### src/rtl/intr_pkg.sv
`default_nettype none
// ============================================================================
// Module  : intr_pkg
// Purpose : Shared types and constants for the interrupt controller slice.
//           Holds the controller state encoding and the default source count,
//           plus the id width derived from it.
// Ports   : none (package)
// Rev     : 1.0  initial release
// ============================================================================
package intr_pkg;

  localparam int N_SRC_DEFAULT = 4;
  localparam int INTR_ID_W     = $clog2(N_SRC_DEFAULT);

  typedef enum logic [1:0] {
    IDLE    = 2'd0,
    REQ     = 2'd1,
    SERVICE = 2'd2
  } intr_state_t;

endpackage : intr_pkg
`default_nettype wire

### src/rtl/intr_ctrl_if.sv
`default_nettype none
// ============================================================================
// Module  : intr_ctrl_if
// Purpose : Bundles the source-latch, mask-programming and CPU handshake
//           signals of the interrupt controller.
// Signals : irr        source level requests      (master -> slave)
//           src_ack    one-hot clear pulse        (slave  -> master)
//           mask_we    mask write strobe          (master -> slave)
//           mask_wdata new enable mask            (master -> slave)
//           mask       current enable mask        (slave  -> master)
//           intr       interrupt request to CPU   (slave  -> master)
//           intr_id    index of requesting source (slave  -> master)
//           cpu_ack    CPU handler entry          (master -> slave)
//           cpu_ret    CPU handler return         (master -> slave)
//           busy       controller not idle        (slave  -> master)
// Modports: slave = controller side, master = system/CPU side.
// Rev     : 1.0  initial release
// ============================================================================
interface intr_ctrl_if
  import intr_pkg::*;
#(
  parameter int N_SRC = N_SRC_DEFAULT
) ();

  localparam int ID_W = $clog2(N_SRC);

  logic [N_SRC-1:0] irr;
  logic [N_SRC-1:0] src_ack;
  logic             mask_we;
  logic [N_SRC-1:0] mask_wdata;
  logic [N_SRC-1:0] mask;
  logic             intr;
  logic [ID_W-1:0]  intr_id;
  logic             cpu_ack;
  logic             cpu_ret;
  logic             busy;

  modport slave (
    input  irr, mask_we, mask_wdata, cpu_ack, cpu_ret,
    output src_ack, mask, intr, intr_id, busy
  );

  modport master (
    output irr, mask_we, mask_wdata, cpu_ack, cpu_ret,
    input  src_ack, mask, intr, intr_id, busy
  );

endinterface : intr_ctrl_if
`default_nettype wire

### src/rtl/intr_rr_pick.sv
`default_nettype none
// ============================================================================
// Module  : intr_rr_pick
// Purpose : Combinational round-robin picker. Searches eff starting at
//           last_grant+1 and wrapping modulo N_SRC; the first set bit wins.
// Ports   : eff        in   N_SRC  masked requests
//           last_grant in   ID_W   index granted most recently
//           any_req    out  1      at least one bit of eff is set
//           winner     out  ID_W   winning index (0 when any_req=0)
// Rev     : 1.0  initial release
// ============================================================================
module intr_rr_pick
  import intr_pkg::*;
#(
  parameter int N_SRC = N_SRC_DEFAULT,
  localparam int ID_W = $clog2(N_SRC)
) (
  input  logic [N_SRC-1:0] eff,
  input  logic [ID_W-1:0]  last_grant,
  output logic             any_req,
  output logic [ID_W-1:0]  winner
);

  // One extra bit so last_grant + offset (at most 2*N_SRC-1) never overflows
  // before the modulo wrap.
  logic [ID_W:0]   idx;
  logic [ID_W-1:0] sel;

  always_comb begin
    any_req = 1'b0;
    winner  = '0;
    idx     = '0;
    sel     = '0;
    for (int i = 1; i <= N_SRC; i++) begin
      idx = {1'b0, last_grant} + (ID_W+1)'(i);
      if (idx >= (ID_W+1)'(N_SRC)) begin
        idx = idx - (ID_W+1)'(N_SRC);
      end
      // After the wrap idx < N_SRC, so the low ID_W bits hold it exactly.
      sel = idx[ID_W-1:0];
      if (!any_req && eff[sel]) begin
        any_req = 1'b1;
        winner  = sel;
      end
    end
  end

endmodule : intr_rr_pick
`default_nettype wire

### src/rtl/intr_ctrl.sv
`default_nettype none
// ============================================================================
// Module  : intr_ctrl
// Purpose : Interrupt controller between per-source request latches and the
//           CPU. Masks irr, picks a winner round-robin, presents intr/intr_id,
//           runs the cpu_ack/cpu_ret handshake and pulses src_ack to clear the
//           taken source's latch. All outputs are registered.
// Ports   : clk    in  system clock, rising edge
//           reset  in  synchronous active-high reset
//           bus    slave modport of intr_ctrl_if (irr, src_ack, mask_we,
//                  mask_wdata, mask, intr, intr_id, cpu_ack, cpu_ret, busy)
// Rev     : 1.0  initial release
// ============================================================================
module intr_ctrl
  import intr_pkg::*;
#(
  parameter int               N_SRC     = N_SRC_DEFAULT,
  parameter logic [N_SRC-1:0] MASK_INIT = {N_SRC{1'b1}}
) (
  input  logic        clk,
  input  logic        reset,
  intr_ctrl_if.slave  bus
);

  localparam int ID_W = $clog2(N_SRC);

  intr_state_t      state;
  logic [ID_W-1:0]  last_grant;
  logic [N_SRC-1:0] mask_q;
  logic [N_SRC-1:0] eff;
  logic             any_req;
  logic [ID_W-1:0]  winner;

  // Uses the registered mask, so a mask write only influences arbitration
  // and withdrawal from the edge after it lands.
  assign eff      = bus.irr & mask_q;
  assign bus.mask = mask_q;

  intr_rr_pick #(
    .N_SRC      (N_SRC)
  ) u_pick (
    .eff        (eff),
    .last_grant (last_grant),
    .any_req    (any_req),
    .winner     (winner)
  );

  always_ff @(posedge clk) begin
    if (reset) begin
      state       <= IDLE;
      bus.intr    <= 1'b0;
      bus.intr_id <= '0;
      bus.src_ack <= '0;
      bus.busy    <= 1'b0;
      mask_q      <= MASK_INIT;
      // Start one below 0 so index 0 has the highest priority after reset.
      last_grant  <= ID_W'(N_SRC-1);
    end else begin
      // src_ack is a single-cycle pulse; only the REQ->SERVICE step sets it.
      bus.src_ack <= '0;

      if (bus.mask_we) begin
        mask_q <= bus.mask_wdata;
      end

      case (state)
        IDLE: begin
          if (any_req) begin
            state       <= REQ;
            bus.intr    <= 1'b1;
            bus.intr_id <= winner;
            bus.busy    <= 1'b1;
          end
        end

        REQ: begin
          // cpu_ack beats a same-edge withdrawal: the CPU has already taken it.
          if (bus.cpu_ack) begin
            state       <= SERVICE;
            bus.intr    <= 1'b0;
            bus.src_ack <= {{(N_SRC-1){1'b0}}, 1'b1} << bus.intr_id;
            last_grant  <= bus.intr_id;
          end else if (!eff[bus.intr_id]) begin
            state    <= IDLE;
            bus.intr <= 1'b0;
            bus.busy <= 1'b0;
          end
        end

        SERVICE: begin
          // No nesting: pending requests wait until the handler returns.
          if (bus.cpu_ret) begin
            state    <= IDLE;
            bus.busy <= 1'b0;
          end
        end

        default: begin
          state    <= IDLE;
          bus.intr <= 1'b0;
          bus.busy <= 1'b0;
        end
      endcase
    end
  end

endmodule : intr_ctrl
`default_nettype wire

### src/flat_wrapper.sv
// flat-port wrapper written by rule: the top's interface ports become plain ports
module intr_ctrl_flat import intr_pkg::*;
#(
  parameter int               N_SRC     = N_SRC_DEFAULT,
  parameter logic [N_SRC-1:0] MASK_INIT = {N_SRC{1'b1}}
)
  (clk, reset, bus_irr, bus_mask_we, bus_mask_wdata, bus_cpu_ack, bus_cpu_ret, bus_src_ack, bus_mask, bus_intr, bus_intr_id, bus_busy);
  intr_ctrl_if #(.N_SRC(N_SRC)) bus_i ();
  input  logic clk;
  input  logic reset;
  input wire logic [$bits(bus_i.irr)-1:0] bus_irr;
  input wire logic [$bits(bus_i.mask_we)-1:0] bus_mask_we;
  input wire logic [$bits(bus_i.mask_wdata)-1:0] bus_mask_wdata;
  input wire logic [$bits(bus_i.cpu_ack)-1:0] bus_cpu_ack;
  input wire logic [$bits(bus_i.cpu_ret)-1:0] bus_cpu_ret;
  output wire logic [$bits(bus_i.src_ack)-1:0] bus_src_ack;
  output wire logic [$bits(bus_i.mask)-1:0] bus_mask;
  output wire logic [$bits(bus_i.intr)-1:0] bus_intr;
  output wire logic [$bits(bus_i.intr_id)-1:0] bus_intr_id;
  output wire logic [$bits(bus_i.busy)-1:0] bus_busy;
  assign bus_i.irr = bus_irr;
  assign bus_i.mask_we = bus_mask_we;
  assign bus_i.mask_wdata = bus_mask_wdata;
  assign bus_i.cpu_ack = bus_cpu_ack;
  assign bus_i.cpu_ret = bus_cpu_ret;
  assign bus_src_ack = bus_i.src_ack;
  assign bus_mask = bus_i.mask;
  assign bus_intr = bus_i.intr;
  assign bus_intr_id = bus_i.intr_id;
  assign bus_busy = bus_i.busy;
  intr_ctrl #(.N_SRC(N_SRC), .MASK_INIT(MASK_INIT)) u_core (.clk(clk), .reset(reset), .bus(bus_i));
endmodule
### config.mk
export PLATFORM = ihp-sg13g2
export DESIGN_NAME = intr_ctrl_flat
export DESIGN_NICKNAME = d
export VERILOG_FILES = /design/src/rtl/intr_pkg.sv /design/src/rtl/intr_ctrl_if.sv /design/src/rtl/intr_rr_pick.sv /design/src/rtl/intr_ctrl.sv /design/src/flat_wrapper.sv
export SDC_FILE = /design/constraint.sdc
export NUM_CORES = 1
export LEC_CHECK = 0
export ABC_AREA = 1
export CAP_MARGIN = 0
export CORE_MARGIN = 20
export CORE_UTILIZATION = 40
export DETAILED_ROUTE_END_ITERATION = 10
export DONT_BUFFER_PORTS = 1
export GPL_TIMING_DRIVEN = 0
export HOLD_SLACK_MARGIN = 0.08
export PLACE_DENSITY = 0.59
export SLEW_MARGIN = 0
export SYNTH_ARGS = -nofsm -noshare
export SYNTH_HDL_FRONTEND = slang
export SYNTH_SLANG_ARGS = --single-unit
### constraint.sdc
create_clock -name clk -period 1 [get_ports clk]
set_input_delay 0.1 -clock clk [delete_from_list [all_inputs] [get_ports clk]]
set_output_delay 0.1 -clock clk [all_outputs]
set_load 0.005 [all_outputs]
==> summary.md, run 1 <==
| Metric | Value |
|---|---|
| Fin crit share | `0.966` |
| # H-tree levels | `2` |
| Num CTS Buffers | `5` |
| Layout cell share with drive strength beyond 1 | `0.220` |
| Slew @ Worst Pin | `0.171 ns` |
| Worst path max stage delay | `0.23 ns` |
| Crit-path slowest cell | `dfrbpq_2` |
| Die ar. | `10900 µm²` |
| Power Density | `744 nW/µm²` |
| Min Tclk post-route | `0.966 ns` |
| Commonest non-fill, non-tap cells in the layout | `nand2_1 (16), nand3_1 (16), tiehi (16)` |
| Critical path fanouts, max | `6` |
| Cell variety after synth | `19` |
| N_taps | `0` |
| # IOs | `25` |
| Syn Inst Count | `122` |
| Crit path DAT | `1.03 ns` |
| Worst endpoint required time | `1.06 ns` |
| DRC viols | `0` |
| Worst-Skew Late Latency | `0.18 ns` |
| Final Util | `0.536` |
| Final worst slack | `0.0337 ns` |
| Hold Crit Class | `in -> reg` |
| RSZ-0062 raised after global routing | `yes` |
| Pre-CTS WS | `-0.0533 ns` |
| Placed insts | `138` |
| Post-route ant nets | `0` |
| GRT overflow | `0` |
| Clock root buffer | `buf_2` |
| Initial antenna violation count | `0` |
| Cell taking the most area after synthesis | `dfrbpq_1` |
| Worst IR drop on VDD | `5.18 mV` |
| Clock sinks | `16` |
| Die Wd | `104 µm` |
| TritonCTS clock tree | `done` |
| Antenna Cells | `0` |
| Maximum buffer depth of the clock tree | `2` |
| Final clock skew | `0.00540 ns` |
| CP Capture Type | `flip-flop` |
| FMAX | `1.03 GHz` |
| Area fraction of the dominant cell type after synthesis | `0.473` |
| Port Buffer Count | `0` |
| Setup Viol. Count Final | `0` |
| Pins Over Slew Limit | `0` |
| TritonRoute pass-1 iters | `4` |
| CP Cell Sequence | `buf_2 > nand2_2 > nand2_2 > nor2_2 > nand3_1 > nand3_1 > nand2_1 > a21oi_2` |
| Synth warn | `1` |
| Total power | `1.54 mW` |
| Final WL | `3.24 mm` |
| Gpl congestion | `0.547` |
| Iter 0 DRT Violations | `48` |
| Total Routing Usage GR | `0.0461` |
| Post-DR vias/cell | `5.23` |
| Core area | `3860 µm²` |
| Area Growth Syn to Fin | `24.9%` |
| Post-DP HPWL | `2.53 mm` |
| Max-fanout violation count | `0` |
| First-pass GRT wire length | `5.29 mm` |
| Syn_area_per_cell | `13.6 µm²` |
| Max cap viols | `0` |
| Critical Path Start Type | `flip-flop` |
| Routed len/inst | `20.4 µm` |
| Sequential share of the synthesized area | `0.473` |
| Outcome | `finished clean` |
| Vias in the first global route | `865` |
| Final net count | `174` |
| Largest net degree at the start of global routing | `9` |
| Seq cells post-synth | `16` |
| CP Class | `reg -> reg` |
| Post-Synthesis Cell Area | `1660 µm²` |
| DR vias | `831` |
| Post-route insts no fill | `159` |
| Hold Vio Cnt, Final | `0` |
| Leak | `121 nW` |
| Initial cell density of the core | `0.429` |
| Die Y | `104 µm` |
| Relative slew slack | `0.932` |
| Clock-pin slew on the worst setup and hold paths | `0.05 ns` |
| Num rows | `16` |
| Top post-synthesis cells by area | `dfrbpq_1 (47%), nand2_1 (8.8%), nand3_1 (8.8%), a21oi_1 (5.5%), inv_1 (5.3%)` |
==> layer usage <==
metal,track usage,vias to the layer above,wire (µm),share of wire
Metal5,0,-,0,0
Metal4,0,0,128,0.039
Metal3,0.0680,21,1360,0.42
Metal2,0.124,348,1760,0.54
Metal1,-,462,-,-
==> cell type report <==
cell class,instances,area (µm²)
plain buffers,1,7.26
clock buffers,5,45.4
fillers,233,1790
inverters,21,129
multi-input cells,83,758
flip-flops and latches,16,795
tie cells,16,116
repair buffers,17,218
==> metrics by stage <==
step,TNS [ns],hold WS (ns),instance area [µm²]
after floorplan,0,0.174,1770
after global placement,-0.0488,0.181,1770
after detailed placement,-0.129,0.182,1770
after CTS,-0.00122,0.0905,1990
after global routing,-0.288,0.0855,2070
final,0,0.0980,2070
==> flip-flops by register name (all words and copies together) (netlist names) <==
| register | cells |
|---|---|
| u_core.bus.busy | 1 |
| u_core.bus.intr | 1 |
| u_core.bus.intr_id | 2 |
| u_core.bus.mask | 4 |
| u_core.bus.src_ack | 4 |
| u_core.last_grant | 2 |
| u_core.state | 2 |
==> report_power, final <==
part	internal, mW	switching, mW
Combinational	0.135	0.183
Sequential	0.936	0.0541
Clock	0.0986	0.131
Total	1.17	0.368
==> final timing paths <==
path	startpoint	end	slack [ns]	cells past startpoint
max	u_core.last_grant[0]	u_core.bus.intr	0.03	8
min	bus_cpu_ret	u_core.state[1]	0.1	3
max reg2reg	u_core.last_grant[0]	u_core.bus.intr	0.03	8
min reg2reg	u_core.bus.mask[2]	u_core.bus.mask[2]	0.33	2
==> cell usage after synthesis (all sizes together) <==
master	n
nand3	16
nor2b	2
nand3b	1
o21ai	7
a21oi	11
tiehi	1
buf	1
inv	21
nand2	26
nor2	14
xor2	1
nor4	2
dfrbpq	16
nor3	3
==> critical path, delay by kind of cell, from the launching register on <==
kind                   cells  cell delay [ns]
buffers and inverters      1             0.09
DFF                        1             0.23
and+or+nand+nor            6             0.45
AOI/OAI and AO/OA          1             0.06
==> cell families (layout without fill, tap and decap cells) <==
kind of cell	after synthesis	count (layout)	share of synthesized area
simple gates	64	64	0.331
buf+inv	22	44	0.0811
compound gates	18	18	0.102
flops	16	16	0.473
other cells	1	16	0.00438
xor+xnor	1	1	0.00876
==> timing repair <==
| item | CTS | global route |
|---|---|---|
| gates resized for setup | 5 | 9 |
| pin swaps | 1 | 7 |
| endpoints found under the hold margin | 12 | 0 |
| setup buffers | 0 | 6 |
| hold buffers | 10 | 0 |
| endpoints found under the setup margin | 5 | 5 |
No activity file was read; power rests on OpenSTA's default activity.
==> run 2: changes to the inputs <==
Settings changed: PLACE_DENSITY 0.59 to 0.61.
Clock period 1 ns to 0.85 ns, I/O delays scaled along.
==> run 2 against run 1 <==
Compared with the run above: critical path type unchanged; non-clock buffer count rose by 1; maximum frequency fell by 3.0%; design area rose by 2.8%; combinational power rose by 36%; largest power group unchanged; largest cell class is now multi-input gates; hold slack improved by 0.18 ns; flip-flop and latch count did not move; the flow now finishes with violations (setup timing); highest routed layer unchanged.
==> summary.md, run 2 (same netlist as run 1, synthesis figures left out) <==
| Metric | Value |
|---|---|
| Register Area | `797 µm²` |
| N_taps | `0` |
| Die Wd | `104 µm` |
| Clock root buffer | `buf_2` |
| Setup Viol. Count Final | `5` |
| Failing checks | `setup timing` |
| First-pass GRT wire length | `4.98 mm` |
| Worst endpoint required time | `0.92 ns` |
| Critical path fanouts, max | `6` |
| Die Y | `104 µm` |
| Iter 0 DRT Violations | `51` |
| Final net count | `175` |
| Num CTS Buffers | `5` |
| Clock sinks | `16` |
| Vias in the first global route | `834` |
| WL Metal2 | `1.80 mm` |
| # H-tree levels | `2` |
| Num rows | `16` |
| Gpl congestion | `0.526` |
| Crit path DAT | `1.07 ns` |
| Clock-pin slew on the worst setup and hold paths | `0.05 ns` |
| Core area | `3860 µm²` |
| Worst Hold Endpoint | `u_core.bus.mask[1]` |
| Max-fanout violation count | `0` |
| Leak | `118 nW` |
| Hold WS | `0.278 ns` |
| Area Growth Syn to Fin | `28.4%` |
| Worst IR drop on VDD | `6.24 mV` |
| FMAX | `1.00 GHz` |
| Initial cell density of the core | `0.429` |
| Hold Path Origin | `reset` |
| Final clock skew | `0.00361 ns` |
| Worst R2R Path Depth | `8` |
| WL Metal3 | `1.31 mm` |
| Worst path max stage delay | `0.23 ns` |
| Pins Over Slew Limit | `0` |
| # IOs | `25` |
| Post-DR vias/cell | `5.19` |
| Fin crit share | `1.17` |
| Antenna Cells | `0` |
| Largest net degree at the start of global routing | `9` |
| Power Density | `895 nW/µm²` |
| Top Layer Used | `Metal4` |
| Hold Crit Class | `in -> reg` |
| TritonRoute pass-1 iters | `4` |
| Final worst slack | `-0.146 ns` |
| Total Routing Usage GR | `0.0432` |
| Critical Path Start Type | `flip-flop` |
| Total power | `1.90 mW` |
| Die ar. | `10900 µm²` |
| Commonest non-fill, non-tap cells in the layout | `nand3_1 (16), tiehi (16), inv_1 (15)` |
| Crit-path slowest cell | `dfrbpq_2` |
| Hold Vio Cnt, Final | `0` |
| Worst-Skew Late Latency | `0.18 ns` |
| R2r setup slk | `-0.15 ns` |
| Layout cell share with drive strength beyond 1 | `0.296` |
| RSZ-0062 raised after global routing | `yes` |
| Hold path depth | `3` |
| TritonCTS clock tree | `done` |
| Max cap viols | `0` |
| GRT overflow | `0` |
| DR vias | `841` |
| Relative slew slack | `0.938` |
| DRC viols | `0` |
| Slew @ Worst Pin | `0.154 ns` |
| DP Area | `1780 µm²` |
| Metal4 wire length | `98 µm` |
| Layout fillers | `224` |
| Reg2Reg Capture Point | `u_core.bus.intr_id[1]` |
| CP Class | `reg -> reg` |
| R2R Path Start | `u_core.last_grant[0]` |
| Post-route ant nets | `0` |
| Outcome | `complete, but fails checks` |
| CP Capture Type | `flip-flop` |
| CP Cell Sequence | `inv_4 > nand3_1 > nand2_2 > nor2_2 > nand3_1 > nor2_1 > nor3_2 > nor2_1` |
| Area of the multi-input gates | `800 µm²` |
| Maximum buffer depth of the clock tree | `2` |
| Design Area, Final | `2130 µm²` |
| Initial antenna violation count | `0` |
| Post-DP HPWL | `2.40 mm` |
| Final WL | `3.21 mm` |
| Routed len/inst | `19.8 µm` |
| Min Tclk post-route | `0.996 ns` |
| Port Buffer Count | `0` |
run 2: cell count changes in the layout (fill, tap and decap cells not counted), sizes merged:
cell	delta
buf	+5
dlygate4sd3	-3
dlygate4sd2	+1
run 2: timing repair:
item	in CTS	in global routing
hold endpoints to repair	13	0
pin swaps	10	14
setup endpoints to repair	5	14
hold buffers	8	0
resized for setup	11	16
setup buffers	5	4
run 2: layout make-up:
cell class | instances | area share
multi-input combinational | 83 | 0.376
tie | 16 | 0.0546
timing repair buffer | 18 | 0.101
buffer | 1 | 0.00341
clock buffer | 7 | 0.0282
inverter | 21 | 0.0623
sequential | 16 | 0.375
run 2: critical path: cells and delay by family, from the launching register on:
family / cells / cell delay [ns]
buf+inv: 1 / 0.05
flops: 1 / 0.23
simple gates: 7 / 0.60
run 2: worst max path at each step:
stage | slack [ns] | to | start | depth (start not counted)
finish | -0.15 | u_core.bus.intr_id[1] | u_core.last_grant[0] | 8
global placement | -0.14 | u_core.bus.intr_id[1] | u_core.bus.mask[1] | 9
global route | -0.23 | u_core.bus.intr_id[1] | u_core.last_grant[0] | 8
floorplan | -0.004 | u_core.bus.intr_id[1] | u_core.last_grant[0] | 7
detailed placement | -0.15 | u_core.bus.intr_id[1] | u_core.bus.mask[1] | 9
CTS | -0.10 | u_core.bus.intr_id[0] | u_core.last_grant[0] | 8
run 2: per-stage QoR:
stage	setup TNS (ns)	instances	utilization	worst slack (ns)
floorplan	-0.00400	137	-	-0.00400
global placement	-0.549	137	0.458	-0.142
detailed placement	-0.574	138	0.460	-0.152
CTS	-0.656	158	0.527	-0.102
global route	-1.04	162	0.551	-0.231
finish	-0.555	162	0.551	-0.146
run 2: power by group:
part	total, mW	internal [mW]	switching [mW]
Sequential	1.17	1.10	0.0647
Combinational	0.431	0.186	0.245
Clock	0.305	0.142	0.163
run 2: per-layer routing:
| layer | global-route usage | vias up |
|---|---|---|
| Metal5 | 0 | - |
| Metal4 | 0 | 0 |
| Metal2 | 0.118 | 353 |
| Metal3 | 0.0623 | 21 |
| Metal1 | - | 467 |
